`src/rtl/popcount_pattern_gen.sv`:
```
// Enumerates every WIDTH-bit word with exactly K ones, in ascending order, over a
// valid/ready stream. Successor words are produced by Gosper's hack with no divider.
module popcount_pattern_gen #(
    parameter int WIDTH = 8,
    parameter int KW    = $clog2(WIDTH + 1)
) (
    input  logic             clk,
    input  logic             reset,
    input  logic             start,
    input  logic [KW-1:0]    k,
    output logic             busy,
    output logic             err,
    output logic             out_valid,
    input  logic             out_ready,
    output logic [WIDTH-1:0] out_word,
    output logic             out_last,
    output logic [WIDTH-1:0] out_index,
    output logic             done
);

    typedef enum logic [0:0] {
        IDLE = 1'b0,
        EMIT = 1'b1
    } state_e;

    state_e           state_q, state_d;
    logic [WIDTH-1:0] word_q, word_d;
    logic [WIDTH-1:0] index_q, index_d;
    logic [WIDTH-1:0] top_q, top_d;
    logic             last_q, last_d;
    logic             err_q, err_d;
    logic             done_q, done_d;

    logic [WIDTH:0]   ones_s;
    logic [WIDTH-1:0] top_s;
    logic [WIDTH:0]   w_ext_s, c_s, r_s, x_s, next_s;
    logic             k_bad_s;

    // Position of the single set bit in a one-hot (or zero) vector.
    function automatic logic [KW-1:0] tz_f(input logic [WIDTH:0] v);
        logic [KW-1:0] pos;
        pos = '0;
        for (int i = WIDTH; i >= 0; i--) begin
            if (v[i]) begin
                pos = KW'(i);
            end else begin
                pos = pos;
            end
        end
        return pos;
    endfunction

    // First and final pattern of the sweep for the requested k.
    assign ones_s  = ({{WIDTH{1'b0}}, 1'b1} << k) - {{WIDTH{1'b0}}, 1'b1};
    assign top_s   = ones_s[WIDTH-1:0] << (KW'(WIDTH) - k);
    assign k_bad_s = ({1'b0, k} > (KW + 1)'(WIDTH));

    // Successor is evaluated one bit wider so the carry out of r is not lost.
    assign w_ext_s = {1'b0, word_q};
    assign c_s     = w_ext_s & (~w_ext_s + {{WIDTH{1'b0}}, 1'b1});
    assign r_s     = w_ext_s + c_s;
    assign x_s     = (r_s ^ w_ext_s) >> 2;
    assign next_s  = r_s | (x_s >> tz_f(c_s));

    // Next-state and datapath update.
    always_comb begin
        state_d = state_q;
        word_d  = word_q;
        index_d = index_q;
        top_d   = top_q;
        last_d  = last_q;
        err_d   = 1'b0;
        done_d  = 1'b0;
        case (state_q)
            IDLE: begin
                if (start && k_bad_s) begin
                    err_d = 1'b1;
                end else if (start) begin
                    state_d = EMIT;
                    word_d  = ones_s[WIDTH-1:0];
                    index_d = '0;
                    top_d   = top_s;
                    last_d  = (ones_s[WIDTH-1:0] == top_s);
                end else begin
                    state_d = IDLE;
                end
            end
            EMIT: begin
                if (out_ready && last_q) begin
                    state_d = IDLE;
                    last_d  = 1'b0;
                    done_d  = 1'b1;
                end else if (out_ready) begin
                    word_d  = next_s[WIDTH-1:0];
                    index_d = index_q + {{(WIDTH-1){1'b0}}, 1'b1};
                    last_d  = (next_s[WIDTH-1:0] == top_q);
                end else begin
                    state_d = EMIT;
                end
            end
            default: begin
                state_d = IDLE;
            end
        endcase
    end

    // State and output registers; reset wins over every input.
    always_ff @(posedge clk) begin
        if (reset) begin
            state_q <= IDLE;
            word_q  <= '0;
            index_q <= '0;
            top_q   <= '0;
            last_q  <= 1'b0;
            err_q   <= 1'b0;
            done_q  <= 1'b0;
        end else begin
            state_q <= state_d;
            word_q  <= word_d;
            index_q <= index_d;
            top_q   <= top_d;
            last_q  <= last_d;
            err_q   <= err_d;
            done_q  <= done_d;
        end
    end

    assign busy      = (state_q == EMIT);
    assign out_valid = (state_q == EMIT);
    assign out_word  = word_q;
    assign out_index = index_q;
    assign out_last  = last_q;
    assign err       = err_q;
    assign done      = done_q;

endmodule

```
`config.mk`:
```
export PLATFORM = ihp-sg13g2
export DESIGN_NAME = popcount_pattern_gen
export DESIGN_NICKNAME = d
export VERILOG_FILES = /design/src/rtl/popcount_pattern_gen.sv
export SDC_FILE = /design/constraint.sdc
export NUM_CORES = 1
export LEC_CHECK = 0
export BUFFER_PORTS_ARGS = -buffer_cell sg13g2_buf_2
export CAP_MARGIN = 20
export CORE_MARGIN = 20
export CORE_UTILIZATION = 45
export DETAILED_ROUTE_END_ITERATION = 16
export PLACE_DENSITY = 0.68
export SYNTH_ARGS = -nofsm -noshare
export SYNTH_HDL_FRONTEND = slang
export SYNTH_SLANG_ARGS = --single-unit
```
`constraint.sdc`:
```
create_clock -name clk -period 1.75 [get_ports clk]
set_input_delay 0.4375 -clock clk [delete_from_list [all_inputs] [get_ports clk]]
set_output_delay 0.4375 -clock clk [all_outputs]
set_load 0.1 [all_outputs]
```
==> impl_results.md, run 1 <==
* Worst setup SP type: register
* Hold buffer count at cts at 0
* Average size of a mapped cell at 13.64 µm²
* Number of DRC markers in iteration 0 at 159
* CTS tree: built
* Final nets at approximately 360
* Final min period at 1.602 ns
* Fin crit share at 0.9152
* Data required, critical path at 1.85 ns
* Starting Density at 0.4683
* Maximum vdd drop at about 2 mV
* H-tree level count at 2
* # Taps at 0
* Crit-path max FO at 5
* HP Class: register to register
* Vias per Instance at between 6 and 7
* DRT Wirelength at 7.982 mm
* DIE AREA at 0.01693 mm²
* Reg clk slew, reported paths at 0.06 ns
* Post-place setup slack at 0.1200 ns
* # DRC at 0
* Status: completed
* Power Density at around 380 mW/mm²
* CP Capture Type: register
* CTS max path bufs at 2
* Die H at 130.1 µm
* First-pass GRT wire length at 12.64 mm
* Final WS setup at 0.1484 ns
* Setup bufs post-CTS at 0
* Non-Filler Instances at 350
* HPWL after DPL at 6.573 mm
* Synth area leader: dfrbpq_1
* Drt wl/cell at 22.81 µm
* Die X at 130.1 µm
* Post-route setup TNS at 0 ns
* Top-level I/O count at 29
* RSZ-0062 raised after global routing: no
* Final Hold Violating Endpoints at 0
* Clock Latency Late Sink at 0.21 ns
* Max-fanout violation count at 0
* GPL Wtd Cong at 0.4951
* Total GRT Usage at 0.06486
* Via count at between 2000 and 2500
* Largest net degree at the start of global routing at 9
* Sequential area share after synthesis at 0.3754
* Final ANT Viol Nets at 0
* Core footprint at between 0.007 and 0.008 mm²
* Synthesis-to-finish area growth at 18.97%
* Distinct cells, synth at 29
* Row cnt at 23
* CTS Buf Count at 5
* Vias in the first global route at 2086
* Antenna violations before repair at 0
* Yosys reg bits at 28
* Drt pass-1 iters at 4
* Worst slew margin at 0.9053
* Slew @ Worst Pin at 0.2374 ns
* CTS resizes at 0
* Top cell type's share of synthesized area at 0.3754
* Share of cells above drive strength 1 at 0.1314
* Mapped cell area at 0.003654 mm²
* Final number of setup-violating endpoints at 0
* Post-synth top flop: dfrbpq_1
* Lkg Pwr at 226.7 nW
* Root Buffer Master: buf_4
* Kind of critical path: register to register
* Ys Warns at 1
* Crit path DAT at between 1.5 and 2 ns
* GRT overflow at 0
* Post-Synthesis Cells at 268
* Fmax achieved at 624.4 MHz
* Area contributors post-synth: dfrbpq_1, nor2_1, a21oi_1
* Fin. max-slew vios at 0
* Fin Clk Skew at 0.01382 ns
* CTS sink count at 28
* Ant diodes at 0
* Max-Cap Viols at 0
* PortBufs at 28
* Cells after DPL at about 340
Yosys cell counts (all sizes together), types with 5 or more instances:
library cell   n
nor2          45
a21oi         29
dfrbpq        28
nand2         21
o21ai         20
a221oi        17
inv           16
buf           14
nand2b        11
nor3          10
a21o           8
xor2           8
nor4           6
xnor2          6
or2            5
layout make-up:
| type | count | area, µm² |
|---|---|---|
| fillers | 473 | 3456 |
| clock buffers | 8 | 94.35 |
| repair buffers | 61 | 495.3 |
| flip-flops and latches | 28 | 1386 |
| multi-input cells | 209 | 2081 |
| inverters | 16 | 87.09 |
| tie cells | 28 | 203.2 |
critical path, cell delays in order (launching register included):
cell	delay, ns
dfrbpq_2	0.22
buf_1	0.13
nand2b_1	0.10
nand4_1	0.18
a221oi_1	0.23
and3_1	0.20
a21o_1	0.09
o21ai_1	0.08
nor4_2	0.15
a21o_1	0.13
stage by stage:
stage	power (W)	hold slack, ns	util	area [µm²]
detailed placement	0.001383	0.3185	0.5450	4253
global route	0.001709	0.3505	0.5571	4347
CTS	0.001639	0.3324	0.5571	4347
finish	0.001639	0.3302	0.5571	4347
global placement	0.001380	0.3084	0.5450	4253
floorplan	0.001270	0.2742	-	3865
where the power goes:
group | internal, W | switching, W
Clock | 0.000125 | 0.000137
Sequential | 0.000906 | 0.0000256
Combinational | 0.000150 | 0.000295
Total | 0.00118 | 0.000458
placed cells by master, fill, tap and decap left out, drive strengths merged:
cell type / count
a21o: 8
a21oi: 29
a221oi: 17
and2: 2
and3: 2
and4: 1
buf: 69
dfrbpq: 28
inv: 16
mux2: 3
nand2: 21
nand2b: 11
nand3: 4
nand3b: 1
nand4: 4
nor2: 45
nor2b: 4
nor3: 10
nor4: 6
o21ai: 20
or2: 5
or4: 2
tiehi: 28
xnor2: 6
xor2: 8
registers in the layout, summed over array words and instances (netlist names):
register   cells
out_last       1
err            1
done           1
out_index      8
top_q          8
busy           1
out_word       8
per-layer routing:
layer,GRT usage,routed length (µm),vias up
Metal4,0,352,2
Metal2,0.1758,4262,978
Metal5,0,3,-
Metal3,0.09456,3364,61
Metal1,-,-,1097
final timing paths:
| kind | from | end | slack (ns) | cells past startpoint |
|---|---|---|---|---|
| setup / recovery | out_word[3] | out_last | 0.15 | 9 |
| hold / removal | top_q[1] | top_q[1] | 0.33 | 2 |
| setup reg to reg | out_word[3] | out_last | 0.15 | 9 |
| hold reg to reg | top_q[1] | top_q[1] | 0.33 | 2 |
logic make-up after synthesis:
family / synth area share
buf+inv: 0.05313
simple gates: 0.2805
other cells: 0.001986
compound gates: 0.2185
mux: 0.01490
xor+xnor: 0.05561
flops: 0.3754
(Power assumes the default switching activity.)
==> inputs of run 2 (changes only) <==
--- a/config.mk
+++ b/config.mk
@@ -11,6 +11,7 @@
 export CORE_UTILIZATION = 45
 export DETAILED_ROUTE_END_ITERATION = 16
 export PLACE_DENSITY = 0.68
+export REMOVE_ABC_BUFFERS = 1
 export SYNTH_ARGS = -nofsm -noshare
 export SYNTH_HDL_FRONTEND = slang
 export SYNTH_SLANG_ARGS = --single-unit
==> run 2 against run 1 <==
Non-clock buffer count up 22. Global-route usage rose by 0.053 points. Critical path type unchanged. Die area unchanged. Sequential share of layout area shrank 1.3 points. Clock skew shrank 0.0080 ns. Largest power group unchanged. Critical path depth increased by 2.
==> impl_results.md, run 2 (synthesis gave the netlist of run 1 again) <==
* Number of DRC markers in iteration 0 at 101
* Drt pass-1 iters at 4
* Row cnt at 23
* Hold Crit Depth at 2
* H-tree level count at 2
* # DRC at 0
* Max-Cap Viols at 0
* Status: completed
* Crit path DAT at about 1.7 ns
* Final nets at about 380
* Final ANT Viol Nets at 0
* Vias in the first global route at roughly 2100
* Share of cells above drive strength 1 at 0.1436
* CP Capture Type: register
* Largest net degree at the start of global routing at 9
* HPWL after DPL at between 6 and 7 mm
* Synthesis-to-finish area growth at 23.58%
* Starting Density at 0.4683
* R2r startpoint: out_word[2]
* Final number of setup-violating endpoints at 0
* Clock Latency Late Sink at 0.20 ns
* Worst slew margin at 0.8593
* HP Class: register to register
* Final min period at 1.637 ns
* CTS Buf Count at 5
* PortBufs at 28
* R2R Path End: out_last
* Worst r2r path cells at 11
* # Taps at 0
* Fin. max-slew vios at 0
* Worst setup SP type: register
* Slew @ Worst Pin at 0.3527 ns
* Power Density at 363.9 mW/mm²
* Min Hold Slack at about 0.32 ns
* Via count at ~2100
* Drt wl/cell at 21.69 µm
* Most frequent cells in the layout: buf_1, nor2_1, buf_2
* Maximum vdd drop at 2.857 mV
* Top-level I/O count at 29
* Commonest non-fill, non-tap cell in the layout: buf_1
* GPL Wtd Cong at 0.4741
* Crit-path max FO at 8
* Die X at 130.1 µm
* Fin Clk Skew at approximately 0.0058 ns
* Fin crit share at 0.9357
* CTS tree: built
* Final Hold Violating Endpoints at 0
* Total GRT Usage at 0.06539
* Antenna violations before repair at 0
* CTS sink count at 28
* Root Buffer Master: buf_4
* CTS max path bufs at 2
* Vias per Instance at 5.818
* Max-fanout violation count at 0
* GRT overflow at 0
* Layout Utilization at 0.5787
* Total power at 0.001643 W
* Reg clk slew, reported paths at ~0.050 ns
* Die H at roughly 130 µm
* Data required, critical path at 1.84 ns
* Core footprint at around 0.0078 mm²
* Hold_sp: top_q[1]
* Kind of critical path: register to register
* First-pass GRT wire length at 12.79 mm
* Hold buffer count at cts at 0
* Ant diodes at 0
* Lkg Pwr at between 200 and 250 nW
* DRT Wirelength at 8.005 mm
* DIE AREA at 0.01693 mm²
* WHS Endpoint: top_q[1]
* Flop2flop setup slack at 0.11 ns
* Fmax achieved at 610.7 MHz
-- run 2: changes by cell type in the layout (fill, tap and decap cells not counted), sizes merged --
cell  delta
buf     +19
-- run 2: what timing repair did --
action	4_1_cts	5_1_grt
setup buffers	0	17
resized for setup	0	13
setup endpoints to repair	0	3
-- run 2: through the flow --
stage	TNS (ns)	instances	area [µm²]	setup slack, ns
2_1_floorplan	-1.355	281	3743	-0.3111
3_3_place_gp	0	348	4282	0.05735
3_5_place_dp	0	348	4282	0.04421
4_1_cts	0	353	4355	0.02788
5_1_grt	-0.03313	369	4516	-0.02690
6_report	0	369	4516	0.1125
-- run 2: worst max-delay path by stage --
stage / slack [ns] / from / end
finish: 0.11 / out_word[2] / out_last
floorplan: -0.31 / busy / out_index[7]
detailed placement: 0.04 / out_word[2] / out_last
CTS: 0.03 / out_word[2] / out_last
global placement: 0.06 / out_word[5] / out_last
global route: -0.03 / out_word[2] / out_last
-- run 2: worst max-delay path, cell delays in order (launching register included) --
cell and delay (ns):
dfrbpq_2 0.22, buf_1 0.09, buf_1 0.08, nor4_2 0.11, buf_1 0.17, nor2_1 0.07
a221oi_1 0.14, nand2_1 0.09, o21ai_1 0.19, xor2_1 0.13, nor4_2 0.13, a21o_1 0.12
-- run 2: final cells by class --
class / count / area [µm²]
Sequential cell: 28 / 1383
Multi-Input combinational cell: 209 / 2108
Inverter: 16 / 87.09
Tie cell: 28 / 203.2
Fill cell: 474 / 3288
Clock buffer: 5 / 72.58
Timing Repair Buffer: 83 / 662.3
-- run 2: report_power, final --
part | switching (W) | internal [W]
sequential | 0.0000253 | 0.000905
clock | 0.000131 | 0.000106
combinational | 0.000304 | 0.000171
-- run 2: layer usage --
metal   global-route usage  routed length, µm  vias up
Metal3             0.09867               3381       53
Metal4                   0                261        0
Metal2              0.1728               4362      957
Metal5                   0                  0        -
Metal1                   -                  -     1137
==> inputs of run 3 (changes only) <==
--- a/config.mk
+++ b/config.mk
@@ -10,7 +10,7 @@
 export CORE_MARGIN = 20
 export CORE_UTILIZATION = 45
 export DETAILED_ROUTE_END_ITERATION = 16
-export PLACE_DENSITY = 0.68
+export PLACE_DENSITY = 0.71
 export REMOVE_ABC_BUFFERS = 1
 export SYNTH_ARGS = -nofsm -noshare
 export SYNTH_HDL_FRONTEND = slang
==> constraint.sdc (replaced) <==
create_clock -name clk -period 1.35 [get_ports clk]
set_input_delay 0.3375 -clock clk [delete_from_list [all_inputs] [get_ports clk]]
set_output_delay 0.3375 -clock clk [all_outputs]
set_load 0.1 [all_outputs]
==> run 3 against run 2 <==
Die area did not move. Final area is 8.6% higher. Global-route usage is 0.24 points higher. Routed wire length grew 6.1%. Critical path depth down 1. Combinational power rose by 48%. Non-clock buffer count rose by 47. Via count increased by 11%. The run now ends with setup timing unresolved. Clock power up 29%. Total power is 35% higher. Worst setup slack got worse by 0.40 ns. Core utilization grew 5.0 points.
==> impl_results.md, run 3 (synthesis gave the netlist of run 1 again) <==
* Final number of setup-violating endpoints at 8
* # Taps at 0
* HPWL after DPL at 6.675 mm
* Top sig layer: Metal5
* Hold buffer count at cts at 0
* Net Switching at 0.0006296 W
* Seq pwr share at 0.543
* CTS max path bufs at 2
* Crit path DAT at ~1.7 ns
* Total GRT Usage at 0.06781
* CTS Buf Count at 5
* Die H at 130.1 µm
* CTS tree: built
* Clock Latency Late Sink at 0.20 ns
* Fin. max-slew vios at 0
* DR WL Metal3 at 3.433 mm
* Fillers at approximately 450
* Total power at about 0.0022 W
* Fin Clk Skew at 0.01040 ns
* GRT overflow at 0
* GPL Wtd Cong at 0.5023
* Final Hold Violating Endpoints at 0
* Metal2 wire length at between 4 and 5 mm
* Failing checks: setup timing
* Worst slew margin at 0.9089
* CTS sink count at 28
* Final WS setup at -0.2846 ns
* Crit-path max FO at 5
* Antenna violations before repair at 0
* Final min period at 1.635 ns
* Seq. cell area at approximately 0.0014 mm²
* Row cnt at 23
* Largest net degree at the start of global routing at 9
* Max-fanout violation count at 0
* Starting Density at 0.4683
* RSZ-0062 raised after global routing: yes
* Final nets at about 430
* Slew @ Worst Pin at 0.2285 ns
* Status: finished, violations left
* Die X at 130.1 µm
* Final ANT Viol Nets at 0
* Data required, critical path at 1.43 ns
* Vias in the first global route at roughly 2300
* Kind of critical path: register to register
* Worst setup SP type: register
* Maximum vdd drop at 3.903 mV
* Lkg Pwr at ~200 nW
* Fmax achieved at 611.8 MHz
* Vias per Instance at about 5.7
* Via count at 2378
* Commonest non-fill, non-tap cell in the layout: buf_1
* H-tree level count at 2
* Power Density at about 450 mW/mm²
* # DRC at 0
* Post-route setup TNS at -1.170 ns
* Switching Share at 0.2845
* CP Capture Type: register
* Ant diodes at 0
* Reg clk slew, reported paths at approximately 0.05 ns
* Max-Cap Viols at 0
* HP Class: input port to register
* Fin crit share at 1.211
* Top-level I/O count at 29
* Logic pwr share at 0.319
* First-pass GRT wire length at between 10 and 15 mm
* Drt wl/cell at ~20 µm
* Synthesis-to-finish area growth at 34.16%
* Drt pass-1 iters at 4
* Share of cells above drive strength 1 at 0.1587
* PortBufs at 28
* Number of DRC markers in iteration 0 at 140
* DR WL Metal4 at 448 µm
* DRT Wirelength at about 8.5 mm
* Area of the multi-input gates at around 0.0021 mm²
* P_int at 0.001583 W
* Most frequent cells in the layout: buf_1, nor2_1, buf_2
* DIE AREA at between 0.015 and 0.02 mm²
* Clk network pwr share at 0.138
* Root Buffer Master: buf_4
* Core footprint at 0.007804 mm²
-- run 3: power groups by stage --
| stage | sequential (W) | combinational (W) | clock, W |
|---|---|---|---|
| floorplan | 0.00132 | 0.000309 | 0 |
| global route | 0.00120 | 0.000766 | 0.000344 |
| CTS | 0.00120 | 0.000663 | 0.000319 |
| detailed placement | 0.00121 | 0.000644 | 0 |
| finish | 0.00120 | 0.000705 | 0.000306 |
| global placement | 0.00121 | 0.000635 | 0 |
-- run 3: timing repair --
action / in CTS / in global routing
endpoints found under the setup margin: 8 / 9
pin swaps: 21 / 21
setup buffers: 13 / 8
resized for setup: 10 / 11
-- run 3: cell type report --
class,instances,area share
timing repair buffer,130,0.2098
tie,28,0.04145
multi-input combinational,209,0.4338
clock buffer,5,0.01480
sequential,28,0.2820
inverter,16,0.01813
-- run 3: per-stage QoR --
| stage | setup slack [ns] | utilization | hold WS, ns | std cells | area [µm²] |
|---|---|---|---|---|---|
| 6_report | -0.2846 | 0.6282 | 0.2922 | 416 | 4903 |
| 3_3_place_gp | -0.2273 | 0.5936 | 0.3045 | 394 | 4632 |
| 3_5_place_dp | -0.2779 | 0.5936 | 0.3057 | 394 | 4632 |
| 5_1_grt | -0.3924 | 0.6282 | 0.2922 | 416 | 4903 |
| 4_1_cts | -0.2297 | 0.6164 | 0.2885 | 410 | 4810 |
| 2_1_floorplan | -0.7111 | - | 0.2738 | 281 | 3743 |
-- run 3: critical path, cell delays in order, from the launching register on --
cell and delay [ns]:
dfrbpq_2 0.21, nor4_2 0.18, nand4_1 0.17, buf_1 0.11
buf_2 0.07, and2_1 0.08, a21o_1 0.13, mux2_1 0.15
mux2_1 0.15, nor4_2 0.13, a21o_1 0.13
-- run 3: worst paths after layout --
kind | slack [ns] | cells past startpoint | end | start
worst max-delay path | -0.28 | 10 | out_last | out_word[3]
worst min-delay path | 0.29 | 2 | busy | reset
worst max register to register | -0.28 | 10 | out_last | out_word[3]
worst min register to register | 0.32 | 2 | top_q[0] | top_q[0]
-- run 3: routing by layer --
| metal | up-vias | track usage |
|---|---|---|
| Metal1 | 1229 | - |
| Metal2 | 1066 | 0.1838 |
| Metal3 | 81 | 0.09887 |
| Metal4 | 2 | 0 |
| Metal5 | - | 0 |
